[config.mk]
export PLATFORM = ihp-sg13g2
export DESIGN_NAME = crc_word_sequencer_flat
export DESIGN_NICKNAME = d
export VERILOG_FILES = /design/src/rtl/crc_word_sequencer_if.sv /design/src/rtl/crc_word_sequencer.sv /design/src/flat_wrapper.sv
export SDC_FILE = /design/constraint.sdc
export NUM_CORES = 1
export LEC_CHECK = 0
export BUFFER_PORTS_ARGS = -buffer_cell sg13g2_buf_4
export CAP_MARGIN = 25
export CORE_MARGIN = 35
export CORE_UTILIZATION = 45
export CTS_CLUSTER_DIAMETER = 80
export CTS_CLUSTER_SIZE = 5
export DETAILED_ROUTE_END_ITERATION = 10
export MAX_ROUTING_LAYER = Metal4
export PLACE_DENSITY = 0.69
export SLEW_MARGIN = 25
export SYNTH_ARGS = -nofsm -noshare
export SYNTH_HDL_FRONTEND = slang
export SYNTH_SLANG_ARGS = --single-unit
[constraint.sdc]
create_clock -name i_sys_clk -period 3.14 [get_ports i_sys_clk]
set_clock_uncertainty 0.2 [all_clocks]
set_input_delay 0.942 -clock i_sys_clk [delete_from_list [all_inputs] [get_ports i_sys_clk]]
set_output_delay 0.942 -clock i_sys_clk [all_outputs]
set_load 0.02 [all_outputs]
[src/rtl/crc_word_sequencer_if.sv]
// Word-side, rx-CRC, engine-side and frame-status signals of crc_word_sequencer.
// The slave modport is the sequencer itself; master is whatever drives it.
interface crc_word_sequencer_if;
   logic        i_seq_en;
   logic        i_word_valid;
   logic [15:0] i_word;
   logic        i_word_last;
   logic        o_word_ready;
   logic        i_chk_mode;
   logic [4:0]  i_rx_crc;
   logic        i_rx_crc_valid;
   logic        o_crc_en;
   logic        o_crc_data_valid;
   logic        o_crc_last_byte;
   logic [7:0]  o_crc_data;
   logic [4:0]  i_crc_value;
   logic        i_crc_valid;
   logic [4:0]  o_frame_crc;
   logic        o_frame_done;
   logic        o_crc_error;
   logic        o_busy;

   // Word handshake: a word transfers on a rising edge where i_word_valid and
   // o_word_ready are both high; the driver holds i_word/i_word_last while not ready.
   modport slave (
      input  i_seq_en, i_word_valid, i_word, i_word_last, i_chk_mode,
             i_rx_crc, i_rx_crc_valid, i_crc_value, i_crc_valid,
      output o_word_ready, o_crc_en, o_crc_data_valid, o_crc_last_byte,
             o_crc_data, o_frame_crc, o_frame_done, o_crc_error, o_busy
   );

   modport master (
      output i_seq_en, i_word_valid, i_word, i_word_last, i_chk_mode,
             i_rx_crc, i_rx_crc_valid, i_crc_value, i_crc_valid,
      input  o_word_ready, o_crc_en, o_crc_data_valid, o_crc_last_byte,
             o_crc_data, o_frame_crc, o_frame_done, o_crc_error, o_busy
   );
endinterface

[src/rtl/crc_word_sequencer.sv]
// Feeds 16-bit words into the 5-bit HDR-DDR CRC engine one byte at a time (MSB
// byte first), closes the frame, captures the CRC and optionally checks it.
module crc_word_sequencer #(
   parameter int SHIFT_CYCLES = 8,
   parameter int CRC_TIMEOUT  = 4
) (
   input  logic                  i_sys_clk,
   input  logic                  i_sys_rst,
   crc_word_sequencer_if.slave   bus,
   output logic [3:0]            o_dbg_state
);

   typedef enum logic [3:0] {
      IDLE     = 4'd0,
      LOAD_HI  = 4'd1,
      SHIFT_HI = 4'd2,
      LOAD_LO  = 4'd3,
      SHIFT_LO = 4'd4,
      LAST     = 4'd5,
      WAIT_CRC = 4'd6,
      CHECK    = 4'd7,
      DONE     = 4'd8,
      ABORT    = 4'd9
   } state_t;

   state_t      state_q, state_d;
   logic [15:0] word_q, word_d;
   logic        last_q, last_d;
   logic        frame_open_q, frame_open_d;
   logic        mode_q, mode_d;
   logic [4:0]  rx_crc_q, rx_crc_d;
   logic        rx_lat_q, rx_lat_d;
   logic [7:0]  byte_q, byte_d;
   logic [3:0]  cnt_q, cnt_d;
   logic [3:0]  tmo_q, tmo_d;
   logic [4:0]  frame_crc_q, frame_crc_d;
   logic        err_q, err_d;

   logic        ready_c, dv_c, lb_c, done_c, abort_c;

   always_ff @(posedge i_sys_clk or negedge i_sys_rst) begin
      if (!i_sys_rst) begin
         state_q      <= IDLE;
         word_q       <= '0;
         last_q       <= 1'b0;
         frame_open_q <= 1'b0;
         mode_q       <= 1'b0;
         rx_crc_q     <= '0;
         rx_lat_q     <= 1'b0;
         byte_q       <= '0;
         cnt_q        <= '0;
         tmo_q        <= '0;
         frame_crc_q  <= '0;
         err_q        <= 1'b0;
      end else begin
         state_q      <= state_d;
         word_q       <= word_d;
         last_q       <= last_d;
         frame_open_q <= frame_open_d;
         mode_q       <= mode_d;
         rx_crc_q     <= rx_crc_d;
         rx_lat_q     <= rx_lat_d;
         byte_q       <= byte_d;
         cnt_q        <= cnt_d;
         tmo_q        <= tmo_d;
         frame_crc_q  <= frame_crc_d;
         err_q        <= err_d;
      end
   end

   // An enable drop only aborts once a frame has something in flight.
   assign abort_c = !bus.i_seq_en &&
                    ((state_q inside {LOAD_HI, SHIFT_HI, LOAD_LO, SHIFT_LO,
                                      LAST, WAIT_CRC, CHECK}) ||
                     (state_q == IDLE && frame_open_q));

   always_comb begin
      state_d      = state_q;
      word_d       = word_q;
      last_d       = last_q;
      frame_open_d = frame_open_q;
      mode_d       = mode_q;
      rx_crc_d     = rx_crc_q;
      rx_lat_d     = rx_lat_q;
      byte_d       = byte_q;
      cnt_d        = cnt_q;
      tmo_d        = tmo_q;
      frame_crc_d  = frame_crc_q;
      err_d        = err_q;
      ready_c      = 1'b0;
      dv_c         = 1'b0;
      lb_c         = 1'b0;
      done_c       = 1'b0;

      // Rx CRC may arrive before the first word; the latest strobe wins.
      if (bus.i_rx_crc_valid && (frame_open_q || state_q == IDLE)) begin
         rx_crc_d = bus.i_rx_crc;
         rx_lat_d = 1'b1;
      end

      case (state_q)
         IDLE: begin
            ready_c = bus.i_seq_en;
            if (bus.i_seq_en && bus.i_word_valid) begin
               word_d       = bus.i_word;
               last_d       = bus.i_word_last;
               byte_d       = bus.i_word[15:8];
               frame_open_d = 1'b1;
               if (!frame_open_q) mode_d = bus.i_chk_mode;
               state_d      = LOAD_HI;
            end
         end
         LOAD_HI: begin
            dv_c    = 1'b1;
            cnt_d   = '0;
            state_d = SHIFT_HI;
         end
         SHIFT_HI: begin
            if (cnt_q == 4'(SHIFT_CYCLES - 1)) begin
               cnt_d   = '0;
               byte_d  = word_q[7:0];
               state_d = LOAD_LO;
            end else begin
               cnt_d = cnt_q + 4'd1;
            end
         end
         LOAD_LO: begin
            dv_c    = 1'b1;
            cnt_d   = '0;
            state_d = SHIFT_LO;
         end
         SHIFT_LO: begin
            if (cnt_q == 4'(SHIFT_CYCLES - 1)) begin
               cnt_d   = '0;
               state_d = last_q ? LAST : IDLE;
            end else begin
               cnt_d = cnt_q + 4'd1;
            end
         end
         LAST: begin
            lb_c    = 1'b1;
            tmo_d   = '0;
            state_d = WAIT_CRC;
         end
         WAIT_CRC: begin
            if (bus.i_crc_valid) begin
               frame_crc_d = bus.i_crc_value;
               state_d     = CHECK;
            end else if (tmo_q == 4'(CRC_TIMEOUT - 1)) begin
               err_d   = 1'b1;
               state_d = DONE;
            end else begin
               tmo_d = tmo_q + 4'd1;
            end
         end
         CHECK: begin
            // Receive mode waits here indefinitely for the far-end CRC.
            if (!mode_q) begin
               err_d   = 1'b0;
               state_d = DONE;
            end else if (bus.i_rx_crc_valid) begin
               err_d   = (bus.i_rx_crc != frame_crc_q);
               state_d = DONE;
            end else if (rx_lat_q) begin
               err_d   = (rx_crc_q != frame_crc_q);
               state_d = DONE;
            end
         end
         DONE: begin
            done_c       = 1'b1;
            frame_open_d = 1'b0;
            rx_lat_d     = 1'b0;
            rx_crc_d     = '0;
            state_d      = IDLE;
         end
         ABORT: begin
            lb_c         = 1'b1;
            frame_open_d = 1'b0;
            rx_lat_d     = 1'b0;
            rx_crc_d     = '0;
            state_d      = IDLE;
         end
         default: state_d = IDLE;
      endcase

      if (abort_c) begin
         state_d     = ABORT;
         cnt_d       = '0;
         frame_crc_d = frame_crc_q;
         err_d       = err_q;
      end
   end

   assign bus.o_word_ready     = ready_c;
   assign bus.o_crc_data_valid = dv_c;
   assign bus.o_crc_last_byte  = lb_c;
   assign bus.o_crc_data       = byte_q;
   assign bus.o_crc_en         = frame_open_q || (state_q == ABORT);
   assign bus.o_frame_crc      = frame_crc_q;
   assign bus.o_frame_done     = done_c;
   assign bus.o_crc_error      = done_c && err_q;
   assign bus.o_busy           = (state_q != IDLE) || frame_open_q;
   assign o_dbg_state          = state_q;

endmodule

[src/flat_wrapper.sv]
// flat-port wrapper written by rule: the top's interface ports become plain ports
module crc_word_sequencer_flat 
#(
   parameter int SHIFT_CYCLES = 8,
   parameter int CRC_TIMEOUT  = 4
)
  (i_sys_clk, i_sys_rst, o_dbg_state, bus_i_seq_en, bus_i_word_valid, bus_i_word, bus_i_word_last, bus_i_chk_mode, bus_i_rx_crc, bus_i_rx_crc_valid, bus_i_crc_value, bus_i_crc_valid, bus_o_word_ready, bus_o_crc_en, bus_o_crc_data_valid, bus_o_crc_last_byte, bus_o_crc_data, bus_o_frame_crc, bus_o_frame_done, bus_o_crc_error, bus_o_busy);
  crc_word_sequencer_if bus_i ();
  input  logic i_sys_clk;
  input  logic i_sys_rst;
  output logic [3:0] o_dbg_state;
  input wire logic [$bits(bus_i.i_seq_en)-1:0] bus_i_seq_en;
  input wire logic [$bits(bus_i.i_word_valid)-1:0] bus_i_word_valid;
  input wire logic [$bits(bus_i.i_word)-1:0] bus_i_word;
  input wire logic [$bits(bus_i.i_word_last)-1:0] bus_i_word_last;
  input wire logic [$bits(bus_i.i_chk_mode)-1:0] bus_i_chk_mode;
  input wire logic [$bits(bus_i.i_rx_crc)-1:0] bus_i_rx_crc;
  input wire logic [$bits(bus_i.i_rx_crc_valid)-1:0] bus_i_rx_crc_valid;
  input wire logic [$bits(bus_i.i_crc_value)-1:0] bus_i_crc_value;
  input wire logic [$bits(bus_i.i_crc_valid)-1:0] bus_i_crc_valid;
  output wire logic [$bits(bus_i.o_word_ready)-1:0] bus_o_word_ready;
  output wire logic [$bits(bus_i.o_crc_en)-1:0] bus_o_crc_en;
  output wire logic [$bits(bus_i.o_crc_data_valid)-1:0] bus_o_crc_data_valid;
  output wire logic [$bits(bus_i.o_crc_last_byte)-1:0] bus_o_crc_last_byte;
  output wire logic [$bits(bus_i.o_crc_data)-1:0] bus_o_crc_data;
  output wire logic [$bits(bus_i.o_frame_crc)-1:0] bus_o_frame_crc;
  output wire logic [$bits(bus_i.o_frame_done)-1:0] bus_o_frame_done;
  output wire logic [$bits(bus_i.o_crc_error)-1:0] bus_o_crc_error;
  output wire logic [$bits(bus_i.o_busy)-1:0] bus_o_busy;
  assign bus_i.i_seq_en = bus_i_seq_en;
  assign bus_i.i_word_valid = bus_i_word_valid;
  assign bus_i.i_word = bus_i_word;
  assign bus_i.i_word_last = bus_i_word_last;
  assign bus_i.i_chk_mode = bus_i_chk_mode;
  assign bus_i.i_rx_crc = bus_i_rx_crc;
  assign bus_i.i_rx_crc_valid = bus_i_rx_crc_valid;
  assign bus_i.i_crc_value = bus_i_crc_value;
  assign bus_i.i_crc_valid = bus_i_crc_valid;
  assign bus_o_word_ready = bus_i.o_word_ready;
  assign bus_o_crc_en = bus_i.o_crc_en;
  assign bus_o_crc_data_valid = bus_i.o_crc_data_valid;
  assign bus_o_crc_last_byte = bus_i.o_crc_last_byte;
  assign bus_o_crc_data = bus_i.o_crc_data;
  assign bus_o_frame_crc = bus_i.o_frame_crc;
  assign bus_o_frame_done = bus_i.o_frame_done;
  assign bus_o_crc_error = bus_i.o_crc_error;
  assign bus_o_busy = bus_i.o_busy;
  crc_word_sequencer #(.SHIFT_CYCLES(SHIFT_CYCLES), .CRC_TIMEOUT(CRC_TIMEOUT)) u_core (.i_sys_clk(i_sys_clk), .i_sys_rst(i_sys_rst), .bus(bus_i), .o_dbg_state(o_dbg_state));
endmodule
==> run metrics, run 1 <==
outcome=finished clean; DRC errors left=0; routed vias=1,775; share of power burned in combinational logic=38.1%; fin crit period=2360 ps; Synth top cells by count=44 x sg13g2_mux2_1, 43 x sg13g2_dfrbpq_1, 14 x sg13g2_nand2_1; power density cells=427 nW/µm²; Metal3 WL=4.27 mm; register share of total power=51.4%; Max clock buf depth=2; RePlAce Congestion=0.651; DRT antenna net count=0; peak supply drop=2880 µV; Sink Count=43; buffer count from post-CTS setup fixing=0; net switching power=0.625 mW; Post-Synthesis Cell Area=4260 µm²; most instantiated library cell after synthesis=sg13g2_mux2_1; CTS Buf Count=9; count of buffers inserted at the top-level ports=57; highest net fanout along the worst path=7; most frequently used flop master after synthesis=sg13g2_dfrbpq_1; worst path bufs/invs=2; FF-to-FF setup slack=1360 ps; Metal2 layer wirelength in the final routing=4.36 mm; FP Rows=24; routed wl Metal4=82 µm; max-cap violation count=0; design internal power=1.60 mW; Worst path slowest cell=sg13g2_dfrbpq_1; hold violation total from the final report=0; post-synthesis net count=254; global route total overflow=0; share of cells above drive strength 1=25.3%; Root Buffer=sg13g2_buf_4; boundary pin count=58; overall track demand over capacity in global routing=5.83%; cell type with the highest aggregate area in the netlist=sg13g2_dfrbpq_1; Slew @ Worst Pin=387 ps; Mapped Avg Cell Area=19.3 µm²; path category of the worst min-delay check=reg2reg; number of synthesized register bits=43; floorplan die width=167 µm; antenna violations before repair=0; area growth from synthesis to layout=22.8%; Starting Density=48.4%; arrival time of data at the critical path endpoint=1220 ps; pin count of the biggest net entering global routing=9; Final setup viols=0; clock transition at the register clock pins on the worst setup and hold paths after CTS=50 ps; die footprint=28,000 µm²; crit start category=register; fraction of post-synthesis cell area in the top cell type by area=49.5%; core area=8800 µm²; count of routing violations after the opening detailed-route iteration=121; share of synthesized area occupied by flip-flops and latches=49.5%; hpwl dp=7.31 mm; Wirelength per Cell=29.4 µm; FILL cells=466; Switching Share=28.0%; CTS tree=done; global-route wire length before repair=13.2 mm; via count of the first global-routing pass=1,981; relative slew slack=84.6%; wirelength, routed=8.72 mm; number of well taps=0; Slew Limit Fails=0; insertion delay to the later sink of the worst-skew pair=230 ps; element type at the critical path end=output port; data required time at the worst endpoint=2000 ps; crit share post-route=75.3%; number of gates resized after cts=0; number of detailed-route iterations in the first pass=4; Fmax achieved=423 MHz; Die Height=167 µm; Fin Setup TNS=0 ps; cell family with the largest share of critical-path delay=simple AND/OR/NAND/NOR gates; Inserted Diodes=0; number of hold buffers added after cts=0; most area-consuming cells after synthesis=sg13g2_dfrbpq_1 49%, sg13g2_mux2_1 19%, sg13g2_o21ai_1 2.6%; cells traversed along the worst timing path=buf_1, nor2b_2, and2_1, a21o_1, buf_4; warning count from the yosys run=1; net total in the final layout=328; via density per instance=5.98; unrepaired setup endpoints after global routing=false; max-fanout violation count=0; highest cell delay on the worst timing path=260 ps; worst hold slack across all endpoints=90.3 ps; clock share of power=10.5%; distinct cell type count after synthesis=31; H-tree depth reported by CTS=3; total leakage power=259 nW; critical path start-end classification=reg2out; Post-Synthesis Cells=220
-- cells in the final DEF, fill, tap and decap left out, types with 5 or more instances in the layout --
cell and instances:
sg13g2_a21oi_1 10, sg13g2_and2_1 9, sg13g2_buf_1 17, sg13g2_buf_4 66, sg13g2_dfrbpq_1 43, sg13g2_inv_1 12
sg13g2_mux2_1 44, sg13g2_nand2_1 14, sg13g2_nand2b_1 5, sg13g2_nand3_1 6, sg13g2_nor2_1 8, sg13g2_nor2b_1 8
sg13g2_nor3_1 6, sg13g2_o21ai_1 12, sg13g2_xnor2_1 7
-- path summary, 6_finish.rpt --
path                                        from  cells after the start                  endpoint
setup / recovery           u_core.o_dbg_state[2]                      5       bus_o_crc_last_byte
hold / removal                      u_core.err_q                      2              u_core.err_q
setup reg to reg           u_core.o_dbg_state[1]                      6  u_core.bus.o_crc_data[5]
hold reg to reg                     u_core.err_q                      2              u_core.err_q
max in group asynchronous              i_sys_rst                      3          u_core.word_q[6]
min in group asynchronous              i_sys_rst                      1           u_core.tmo_q[3]
-- power groups by stage --
| stage | combinational (mW) | sequential (mW) | clock, mW |
|---|---|---|---|
| 2_1_floorplan | 0.529 | 1.18 | 0 |
| 3_3_place_gp | 0.855 | 1.15 | 0 |
| 3_5_place_dp | 0.863 | 1.16 | 0 |
| 4_1_cts | 0.865 | 1.15 | 0.241 |
| 5_1_grt | 0.927 | 1.16 | 0.258 |
| 6_report | 0.851 | 1.15 | 0.233 |
-- routing by layer --
layer   vias up  part of all wire [%]  track usage, %
Metal3       21                    49            7.60
Metal5        -                     0               -
Metal1      951                     -               -
Metal2      803                    50            9.41
Metal4        0                  0.94               0
-- worst min-delay path, cell delays in order (launching register included) --
cell and delay, ps:
sg13g2_dfrbpq_1 180, sg13g2_a21oi_1 40, sg13g2_a21oi_1 30
-- state kept, by name, indices dropped and copies added, names as in the netlist --
signal,cells
u_core.o_dbg_state,4
u_core.rx_crc_q,5
u_core.word_q,8
u_core.last_q,1
u_core.tmo_q,4
u_core.bus.o_frame_crc,5
u_core.err_q,1
u_core.frame_open_q,1
u_core.cnt_q,4
u_core.bus.o_crc_data,8
u_core.rx_lat_q,1
u_core.mode_q,1
-- stage by stage --
stage / setup slack, ps / total power [mW] / cells / util (%) / cell area (µm²)
final: 775 / 2.23 / 297 / 59.4 / 5230
after detailed placement: 788 / 2.02 / 283 / 57.6 / 5070
after global routing: 679 / 2.35 / 297 / 59.4 / 5230
after global placement: 794 / 2.01 / 283 / 57.6 / 5070
after floorplan: 939 / 1.71 / 220 / - / 4260
after CTS: 754 / 2.25 / 297 / 59.4 / 5230
-- area by class of cell --
cell class              instances  area, µm²  share of cell area (%)
clock inverters                 5       27.2                   0.521
inverters                       7       38.1                   0.729
flip-flops and latches         43       2110                    40.3
repair buffers                 74        951                    18.2
multi-input cells             159       1970                    37.7
clock buffers                   9        131                    2.50
-- kinds of logic after synthesis --
family          after synthesis  synth area share [%]
xor+xnor                      8                  2.73
simple gates                 79                  18.4
buf+inv                      18                  4.18
mux                          44                  18.8
compound gates               28                  6.48
flops                        43                  49.5
No activity file was read; power rests on OpenSTA's default activity.
==> inputs of run 2 (changes only) <==
Clock period 3.14 ns to 2.45 ns, I/O delays scaled along.
==> run 2 against run 1 <==
Final cell count unchanged. Critical path depth unchanged. Worst setup slack got worse by 430 ps. Non-clock buffer count unchanged. Sequential share of layout area unchanged. Sequential power grew 28%. Critical path type unchanged. Routed wire length increased by 0.89%. Register-to-register slack got worse by 580 ps. Die area unchanged. Flip-flop and latch count is the same. Utilization unchanged.
==> run metrics, run 2 (synthesized netlist as in run 1, its figures left out) <==
hpwl dp=7.15 mm (was 7.31 mm); net total in the final layout=328 (unchanged); core area=8800 µm² (unchanged); most frequent cells in the layout=66 x sg13g2_buf_4, 44 x sg13g2_mux2_1, 43 x sg13g2_dfrbpq_1 (unchanged); antenna violations before repair=0 (unchanged); routed vias=1,770 (was 1,775); global route total overflow=0 (unchanged); element type at the critical path end=output port (unchanged); Fin Setup TNS=0 ps (unchanged); crit share post-route=85.7%; Slew Limit Fails=0 (unchanged); net switching power=0.803 mW (was 0.625 mW); Starting Density=48.4% (unchanged); max-cap violation count=0 (unchanged); placed instance count=283 (unchanged); non-filler cells, final=297 (unchanged); Final setup viols=0 (unchanged); overall track demand over capacity in global routing=6.04% (was 5.83%); clock share of power=10.6% (was 10.5%); CTS Buf Count=9 (unchanged); pre-CTS setup slack=507 ps (was 788 ps); design internal power=2.06 mW (was 1.60 mW); number of detailed-route iterations in the first pass=4 (unchanged); insertion delay to the later sink of the worst-skew pair=230 ps (about the same); fin crit period=2100 ps; Inserted Diodes=0 (unchanged); share of power burned in combinational logic=38.2% (was 38.1%); worst hold slack across all endpoints=99.9 ps (was 90.3 ps); buffer count from post-CTS setup fixing=0 (unchanged); number of gates resized after cts=0 (unchanged); via density per instance=5.96 (was 5.98); Root Buffer=sg13g2_buf_4 (unchanged); Max clock buf depth=2 (unchanged); floorplan die width=167 µm (unchanged); crit start category=register (unchanged); count of routing violations after the opening detailed-route iteration=102 (was 121); count of buffers inserted at the top-level ports=57 (unchanged); FP Rows=24 (unchanged); Final Cell Area=5230 µm² (unchanged); FF-to-FF setup slack=780 ps (was 1360 ps); outcome=finished clean (unchanged); DRT antenna net count=0 (unchanged); boundary pin count=58 (unchanged); DRC errors left=0 (unchanged); relative slew slack=84.0% (was 84.6%); Slew @ Worst Pin=402 ps (was 387 ps); area growth from synthesis to layout=22.8% (unchanged); peak supply drop=3650 µV (was 2880 µV); share of cells above drive strength 1=25.3% (unchanged); path category of the worst min-delay check=reg2reg (unchanged); via count of the first global-routing pass=1,963 (was 1,981); register share of total power=51.2% (was 51.4%); Fmax achieved=476 MHz; most common cell after layout, fill and taps aside=sg13g2_buf_4 (unchanged); Wirelength per Cell=29.6 µm (was 29.4 µm); final worst setup slack=349 ps (was 775 ps); power density cells=548 nW/µm² (was 427 nW/µm²); data required time at the worst endpoint=1510 ps (was 2000 ps); unrepaired setup endpoints after global routing=false (unchanged); pin count of the biggest net entering global routing=9 (unchanged); global-route wire length before repair=13.7 mm (was 13.2 mm); total leakage power=258 nW (was 259 nW); RePlAce Congestion=0.648 (was 0.651); number of hold buffers added after cts=0 (unchanged); hold violation total from the final report=0 (unchanged); Sink Count=43 (unchanged); clock transition at the register clock pins on the worst setup and hold paths after CTS=50 ps (about the same); highest net fanout along the worst path=6 (was 7); critical path start-end classification=reg2out (unchanged); wirelength, routed=8.80 mm (was 8.72 mm); CTS tree=done (unchanged); Placed Area=5070 µm² (unchanged); number of well taps=0 (unchanged); arrival time of data at the critical path endpoint=1170 ps (was 1220 ps); Switching Share=28.1% (was 28.0%); die footprint=28,000 µm² (unchanged); Die Height=167 µm (unchanged); max-fanout violation count=0 (unchanged); H-tree depth reported by CTS=3 (unchanged)
==> run 2: cell counts in the layout (fill, tap and decap cells not counted) <==
No cell type changed its count.
==> run 2: final timing paths <==
kind	from	endpoint	depth (start not counted)
max	u_core.o_dbg_state[3]	bus_o_crc_last_byte	5
min in group asynchronous	i_sys_rst	u_core.tmo_q[1]	1
min reg2reg	u_core.err_q	u_core.err_q	2
min	u_core.err_q	u_core.err_q	2
max reg2reg	u_core.o_dbg_state[2]	u_core.word_q[2]	5
max in group asynchronous	i_sys_rst	u_core.bus.o_crc_data[1]	3
==> run 2: final cells by class <==
cell class / instances / area [µm²]
fillers: 461 / 3570
flip-flops and latches: 43 / 2110
multi-input cells: 159 / 1970
repair buffers: 74 / 951
clock buffers: 9 / 131
inverters: 7 / 38.1
clock inverters: 5 / 27.2
==> run 2: worst max-delay path, cell delays in order, from the launching register on <==
cell	delay, ps
sg13g2_dfrbpq_1	240
sg13g2_inv_1	90
sg13g2_nor3_2	210
sg13g2_buf_1	170
sg13g2_a21o_1	130
sg13g2_buf_4	100
==> run 2: metal layers <==
layer | up-vias | wire length [µm] | GRT usage, %
Metal1 | 958 | - | -
Metal2 | 794 | 4570 | 9.94
Metal3 | 18 | 4150 | 7.73
Metal4 | 0 | 74 | 0
Metal5 | - | 0 | -
==> run 2: power groups by stage <==
stage / sequential, mW / clock (mW) / combinational [mW]
floorplan: 1.51 / 0 / 0.677
global placement: 1.48 / 0 / 1.10
detailed placement: 1.48 / 0 / 1.11
CTS: 1.47 / 0.315 / 1.12
global route: 1.49 / 0.338 / 1.20
finish: 1.47 / 0.303 / 1.09
==> run 2: metrics by stage <==
stage / utilization [%] / total power [mW]
after floorplan: - / 2.19
after global placement: 57.6 / 2.58
after detailed placement: 57.6 / 2.59
after CTS: 59.4 / 2.90
after global routing: 59.4 / 3.03
final: 59.4 / 2.86
